$ cat config.mk
export PLATFORM = ihp-sg13g2
export DESIGN_NAME = field_edit_ctrl
export DESIGN_NICKNAME = d
export VERILOG_FILES = /design/src/rtl/field_edit_pkg.sv /design/src/rtl/key_sync_edge.sv /design/src/rtl/field_edit_ctrl.sv
export SDC_FILE = /design/constraint.sdc
export NUM_CORES = 1
export LEC_CHECK = 0
export CORE_MARGIN = 20
export CORE_UTILIZATION = 30
export CTS_CLUSTER_DIAMETER = 100
export DETAILED_ROUTE_END_ITERATION = 16
export DONT_BUFFER_PORTS = 1
export SETUP_SLACK_MARGIN = 0.05
export SLEW_MARGIN = 20
export SYNTH_ARGS = -nofsm -noshare
export SYNTH_HDL_FRONTEND = slang
export SYNTH_HIERARCHICAL = 1
export SYNTH_SLANG_ARGS = --single-unit
$ cat constraint.sdc
create_clock -name clk -period 4.7 [get_ports clk]
set_clock_uncertainty 0.1 [all_clocks]
set_input_delay 0 -clock clk [delete_from_list [all_inputs] [get_ports clk]]
set_output_delay 0 -clock clk [all_outputs]
set_load 0.05 [all_outputs]
$ cat src/rtl/field_edit_pkg.sv
// Shared definitions for the edit-mode controller and the timebase blocks:
// controller state encoding and time-to-cycle conversion helpers.
package field_edit_pkg;

  typedef enum logic [1:0] {
    ST_RUN  = 2'd0,
    ST_ARM  = 2'd1,
    ST_REL  = 2'd2,
    ST_EDIT = 2'd3
  } state_e;

  function automatic int unsigned ms_to_cycles(input int unsigned clk_hz,
                                               input int unsigned ms);
    return clk_hz / 1000 * ms;
  endfunction

  // Counter width able to hold max_count-1, never narrower than one bit.
  function automatic int unsigned cnt_width(input int unsigned max_count);
    return (max_count > 1) ? $clog2(max_count) : 1;
  endfunction

endpackage

$ cat src/rtl/key_sync_edge.sv
// Two-flop synchroniser for the raw active-low key plus a one-cycle pulse on
// the synchronised press (1->0) edge.
module key_sync_edge (
  input  logic clk,
  input  logic reset,
  input  logic key_n_i,
  output logic level_o,
  output logic press_o
);

  logic s1_q, s2_q, prev_q;

  always_ff @(posedge clk) begin
    if (reset) begin
      // NOTE: non-blocking assignments make all three flops sample the
      // pre-edge values, which is what turns them into a shift chain.
      s1_q   <= 1'b1;
      s2_q   <= 1'b1;
      prev_q <= 1'b1;
    end else begin
      s1_q   <= key_n_i;
      s2_q   <= s1_q;
      prev_q <= s2_q;
    end
  end

  assign level_o = s2_q;
  assign press_o = prev_q & ~s2_q;

endmodule

$ cat src/rtl/field_edit_ctrl.sv
// Edit-mode controller: long press enters edit, short presses step through the
// fields, selected field flashes, idle timeout or last field returns to run.
module field_edit_ctrl
  import field_edit_pkg::*;
#(
  parameter int unsigned NFIELDS   = 3,
  parameter int unsigned CLK_HZ    = 50_000_000,
  parameter int unsigned HOLD_MS   = 1000,
  parameter int unsigned FLASH_MS  = 1000,
  parameter int unsigned OFF_MS    = 200,
  parameter int unsigned TIMEOUT_S = 10
) (
  input  logic               clk,
  input  logic               reset,
  input  logic               key_n,
  input  logic               activity,
  output logic [NFIELDS-1:0] sel,
  output logic [NFIELDS-1:0] disp_en,
  output logic               run_en,
  output logic               editing
);

  localparam int unsigned HOLD_C  = ms_to_cycles(CLK_HZ, HOLD_MS);
  localparam int unsigned FLASH_C = ms_to_cycles(CLK_HZ, FLASH_MS);
  localparam int unsigned OFF_C   = ms_to_cycles(CLK_HZ, OFF_MS);
  localparam int unsigned TMO_C   = CLK_HZ * TIMEOUT_S;

  localparam int unsigned HW = cnt_width(HOLD_C);
  localparam int unsigned FW = cnt_width(FLASH_C);
  localparam int unsigned TW = cnt_width(TMO_C);
  localparam int unsigned IW = cnt_width(NFIELDS);

  localparam logic [HW-1:0] HOLD_LAST  = HW'(HOLD_C - 1);
  localparam logic [FW-1:0] FLASH_LAST = FW'(FLASH_C - 1);
  localparam logic [FW-1:0] OFF_START  = FW'(OFF_C);
  localparam logic [TW-1:0] TMO_LAST   = TW'(TMO_C - 1);
  localparam logic [IW-1:0] IDX_LAST   = IW'(NFIELDS - 1);

  logic key_level, key_press;

  key_sync_edge u_key (
    .clk     (clk),
    .reset   (reset),
    .key_n_i (key_n),
    .level_o (key_level),
    .press_o (key_press)
  );

  state_e              state_q, state_d;
  logic [IW-1:0]       idx_q, idx_d;
  logic [HW-1:0]       hold_q, hold_d;
  logic [FW-1:0]       phase_q, phase_d;
  logic [TW-1:0]       tmo_q, tmo_d;
  logic [NFIELDS-1:0]  sel_q, sel_d, disp_en_q, disp_en_d;
  logic                run_en_q, run_en_d, editing_q, editing_d;

  always_comb begin
    // NOTE: every variable gets a default first, so no path through the case
    // leaves one unassigned and no latch is inferred.
    state_d = state_q;
    idx_d   = idx_q;
    hold_d  = hold_q;
    phase_d = '0;
    tmo_d   = '0;

    unique case (state_q)
      ST_RUN: begin
        if (!key_level) begin
          state_d = ST_ARM;
          hold_d  = '0;
        end
      end
      ST_ARM: begin
        if (key_level)                state_d = ST_RUN;
        else if (hold_q == HOLD_LAST) state_d = ST_REL;
        else                          hold_d  = hold_q + 1'b1;
      end
      ST_REL: begin
        if (key_level) begin
          state_d = ST_EDIT;
          idx_d   = '0;
        end
      end
      ST_EDIT: begin
        // A press outranks both activity and timeout expiry; the new field
        // starts its flash period from the blank portion.
        if (key_press) begin
          if (idx_q == IDX_LAST) state_d = ST_RUN;
          else                   idx_d   = idx_q + 1'b1;
        end else if (activity) begin
          phase_d = OFF_START;
        end else if (TIMEOUT_S != 0 && tmo_q == TMO_LAST) begin
          state_d = ST_RUN;
        end else begin
          tmo_d   = (TIMEOUT_S != 0) ? tmo_q + 1'b1 : '0;
          phase_d = (phase_q == FLASH_LAST) ? '0 : phase_q + 1'b1;
        end
      end
      default: state_d = ST_RUN;
    endcase

    sel_d     = '0;
    disp_en_d = '1;
    run_en_d  = (state_d == ST_RUN);
    editing_d = (state_d == ST_EDIT);
    if (state_d == ST_EDIT) begin
      sel_d = NFIELDS'(1) << idx_d;
      if (phase_d < OFF_START) disp_en_d = ~(NFIELDS'(1) << idx_d);
    end
  end

  always_ff @(posedge clk) begin
    if (reset) begin
      state_q   <= ST_RUN;
      idx_q     <= '0;
      hold_q    <= '0;
      phase_q   <= '0;
      tmo_q     <= '0;
      sel_q     <= '0;
      disp_en_q <= '1;
      run_en_q  <= 1'b1;
      editing_q <= 1'b0;
    end else begin
      state_q   <= state_d;
      idx_q     <= idx_d;
      hold_q    <= hold_d;
      phase_q   <= phase_d;
      tmo_q     <= tmo_d;
      sel_q     <= sel_d;
      disp_en_q <= disp_en_d;
      run_en_q  <= run_en_d;
      editing_q <= editing_d;
    end
  end

  assign sel     = sel_q;
  assign disp_en = disp_en_q;
  assign run_en  = run_en_q;
  assign editing = editing_q;

endmodule
==> flow_summary.json <==
{
  "run_status": "complete, but fails checks",
  "failing_checks": "max-fanout violations",
  "core_region_area_sq_um": 30800,
  "worst_skew_pair.late_latency_ns": 0.30,
  "port_buffers": 0,
  "maxClockFrequency_ghz": 0.482,
  "critPathKind": "reg2reg",
  "antennaDiodeCount": 0,
  "numCtsBuffers": 17,
  "metal2Wirelength_mm": 7.19,
  "die_area_sq_um": 47200,
  "final_min_period_over_clock_period_pct": 44.2,
  "rsz0062_at_grt": "no",
  "vias_in_the_first_global_route": 3820,
  "drt-pass1-iter-count": 4,
  "drv_fanout": 1,
  "metal4_wire_length_um": 282,
  "syn2layout_area_growth_pct": 13.4,
  "fin_tns_setup_ns": 0,
  "crit_path_top_delay_cell": "sg13g2_nor4_2",
  "critical_path.n_buffers_inverters": 0,
  "num-nets-final": 681,
  "critical_path.max_fanout": 8,
  "post-synth-top-area-fraction_pct": 49.9,
  "synth_cell_types": 34,
  "critical_path_start": "phase_q[0]",
  "layout.cells.most_common": "sg13g2_nor2_1",
  "place_congestion": 0.464,
  "synth_top_area_cell": "sg13g2_dfrbpq_1",
  "timing.critical_path.cells": "nand4_1, nor4_2, nand4_1, nor2b_1, a22oi_1, o21ai_1, o21ai_1, nand4_1",
  "final_period_minus_worst_setup_slack_ns": 2.08,
  "metal3WireLength_mm": 6.06,
  "crit_top_cell": "sg13g2_nand4_1",
  "hold_path_class": "in2reg",
  "postSynthAreaPerCell_sq_um": 16.2,
  "most-common-layout-cells": "sg13g2_nor2_1, sg13g2_dfrbpq_1, sg13g2_tiehi",
  "post_cts.repair.setup_buffers": 0,
  "fin_total_pwr_mw": 1.87,
  "drv_cap": 0,
  "number_of_remaining_drc_errors": 0,
  "fin_util_pct": 34.7,
  "timing_worst_slew_pin_value_ns": 0.385,
  "grt_first_pass_wirelength_mm": 22.4,
  "wl_per_cell_um": 20.1,
  "cpPeakStageDelay_ns": 0.34,
  "grt_max_degree": 17,
  "initial_utilization_pct": 30.6,
  "slew_headroom_pct": 84.6,
  "worstPathArrival_ns": 2.13,
  "clk_path_buf_depth": 2,
  "hpwl_after_dpl_mm": 10.1,
  "timing.critical_path.max_delay_family": "simple AND/OR/NAND/NOR gates",
  "cts.htree.levels": 4,
  "post_synth_inst_count": 582,
  "cts_tree": "done",
  "share_of_the_yosys_chip_area_belonging_to_registers_pct": 49.9,
  "final_max_slew_viols": 0,
  "cts_num_sinks": 96,
  "grtUsageTotal_pct": 4.01,
  "dieWidth_um": 217,
  "boundaryPins": 12,
  "route.detailed.vias_per_inst": 5.56,
  "globalRouteOverflowTotal": 0,
  "routed_wl_mm": 13.6,
  "setup_viol": 0,
  "setup.worst_path.end_class": "register",
  "post_route_cells_drive_above_1_share_pct": 3.85,
  "total_power_density_per_cell_area_nw_per_um2": 175,
  "yosys-top-cells-area": "sg13g2_dfrbpq_1, sg13g2_nor2_1, sg13g2_xnor2_1, sg13g2_xor2_1, sg13g2_nand3_1",
  "synth_area_sq_um": 9430,
  "rr_startpoint": "phase_q[0]",
  "nWellTaps": 0,
  "worst_ep_required_time_ns": 4.76,
  "synth_seq_cells": 96,
  "antenna_violations_before_repair": 0,
  "drt-initial-drc-count": 117,
  "placementRows": 46,
  "synth_ff_type": "sg13g2_dfrbpq_1",
  "clkSlewWorstSetupHoldPaths_ns": 0.03,
  "power_leakage_nw": 1290,
  "hold_path_startpoint": "key_n",
  "peakVddDrop_v": 0.00184,
  "hold_viol_final": 0,
  "ys_warn_count": 4,
  "final_antenna_net_count": 0,
  "dr_total_vias": 3753,
  "ctsRootBufferMaster": "sg13g2_buf_8",
  "critical_path_start_type": "register",
  "chipHeight_um": 217
}
[synth_stat cells, types with 17 or more instances]
master,number
sg13g2_a21oi_1,22
sg13g2_dfrbpq_1,96
sg13g2_xnor2_1,46
sg13g2_nand2_1,39
sg13g2_xor2_1,24
sg13g2_inv_1,30
sg13g2_nor2_1,105
sg13g2_nand3_1,32
sg13g2_buf_1,23
sg13g2_o21ai_1,17
sg13g2_nand4_1,22
[layout make-up]
| type | instances | area (sq um) |
|---|---|---|
| flip-flops and latches | 96 | 4700 |
| tie cells | 96 | 697 |
| repair buffers | 19 | 165 |
| inverters | 30 | 163 |
| clock buffers | 17 | 749 |
| multi-input cells | 417 | 4220 |
| fillers | 1990 | 20100 |
[power by group]
group          internal (mW)  switching (mW)
Combinational        0.00414          0.0170
Sequential              1.10        0.000937
Clock                  0.509           0.237
[routing by layer]
metal   GRT usage (%)  vias up  part of all wire [%]
Metal5              0        -                  0.24
Metal4              0        2                   2.1
Metal3           6.54       46                    45
Metal2           9.85     1605                    53
Metal1              -     2100                     -
[path summary, 6_finish.rpt]
path / to / slack [ns] / depth (start not counted)
worst min-delay path: u_key/s1_q / 0.07 / 2
worst max-delay path: disp_en[2] / 2.62 / 8
worst max register to register: disp_en[2] / 2.62 / 8
worst min register to register: u_key/level_o / 0.21 / 1
[cells by family (layout without fill, tap and decap cells)]
group / count (synthesis) / count (layout) / share of synthesized area [%]
flops: 96 / 96 / 49.9
mux: 3 / 3 / 0.577
buf+inv: 67 / 66 / 5.27
xor+xnor: 70 / 70 / 10.8
compound gates: 50 / 50 / 5.17
other cells: 2 / 96 / 0.154
simple gates: 294 / 294 / 28.2
[flip-flops by register name (all words and copies together) (netlist names)]
| register | count |
|---|---|
| tmo_q | 29 |
| hold_q | 26 |
| phase_q | 26 |
| disp_en | 3 |
| sel | 3 |
| idx_q | 2 |
| state_q | 2 |
| editing | 1 |
| run_en | 1 |
| u_key/level_o | 1 |
| u_key/prev_q | 1 |
| u_key/s1_q | 1 |
[what timing repair did]
item,in CTS,in global routing
hold buffers,3,0
hold endpoints to repair,33,0
resized for setup,0,0
[per-stage QoR]
| stage | instances | setup slack (ns) | hold slack [ns] | instance area (sq um) |
|---|---|---|---|---|
| final | 675 | 2.62 | 0.0670 | 10700 |
| after global routing | 675 | 2.39 | 0.0523 | 10700 |
| after CTS | 671 | 2.62 | 0.0522 | 10700 |
| after detailed placement | 651 | 2.62 | -0.0345 | 9870 |
| after global placement | 651 | 2.66 | -0.0357 | 9870 |
| after floorplan | 676 | 3.00 | -0.000847 | 10100 |
No activity file was read; power rests on OpenSTA's default activity.
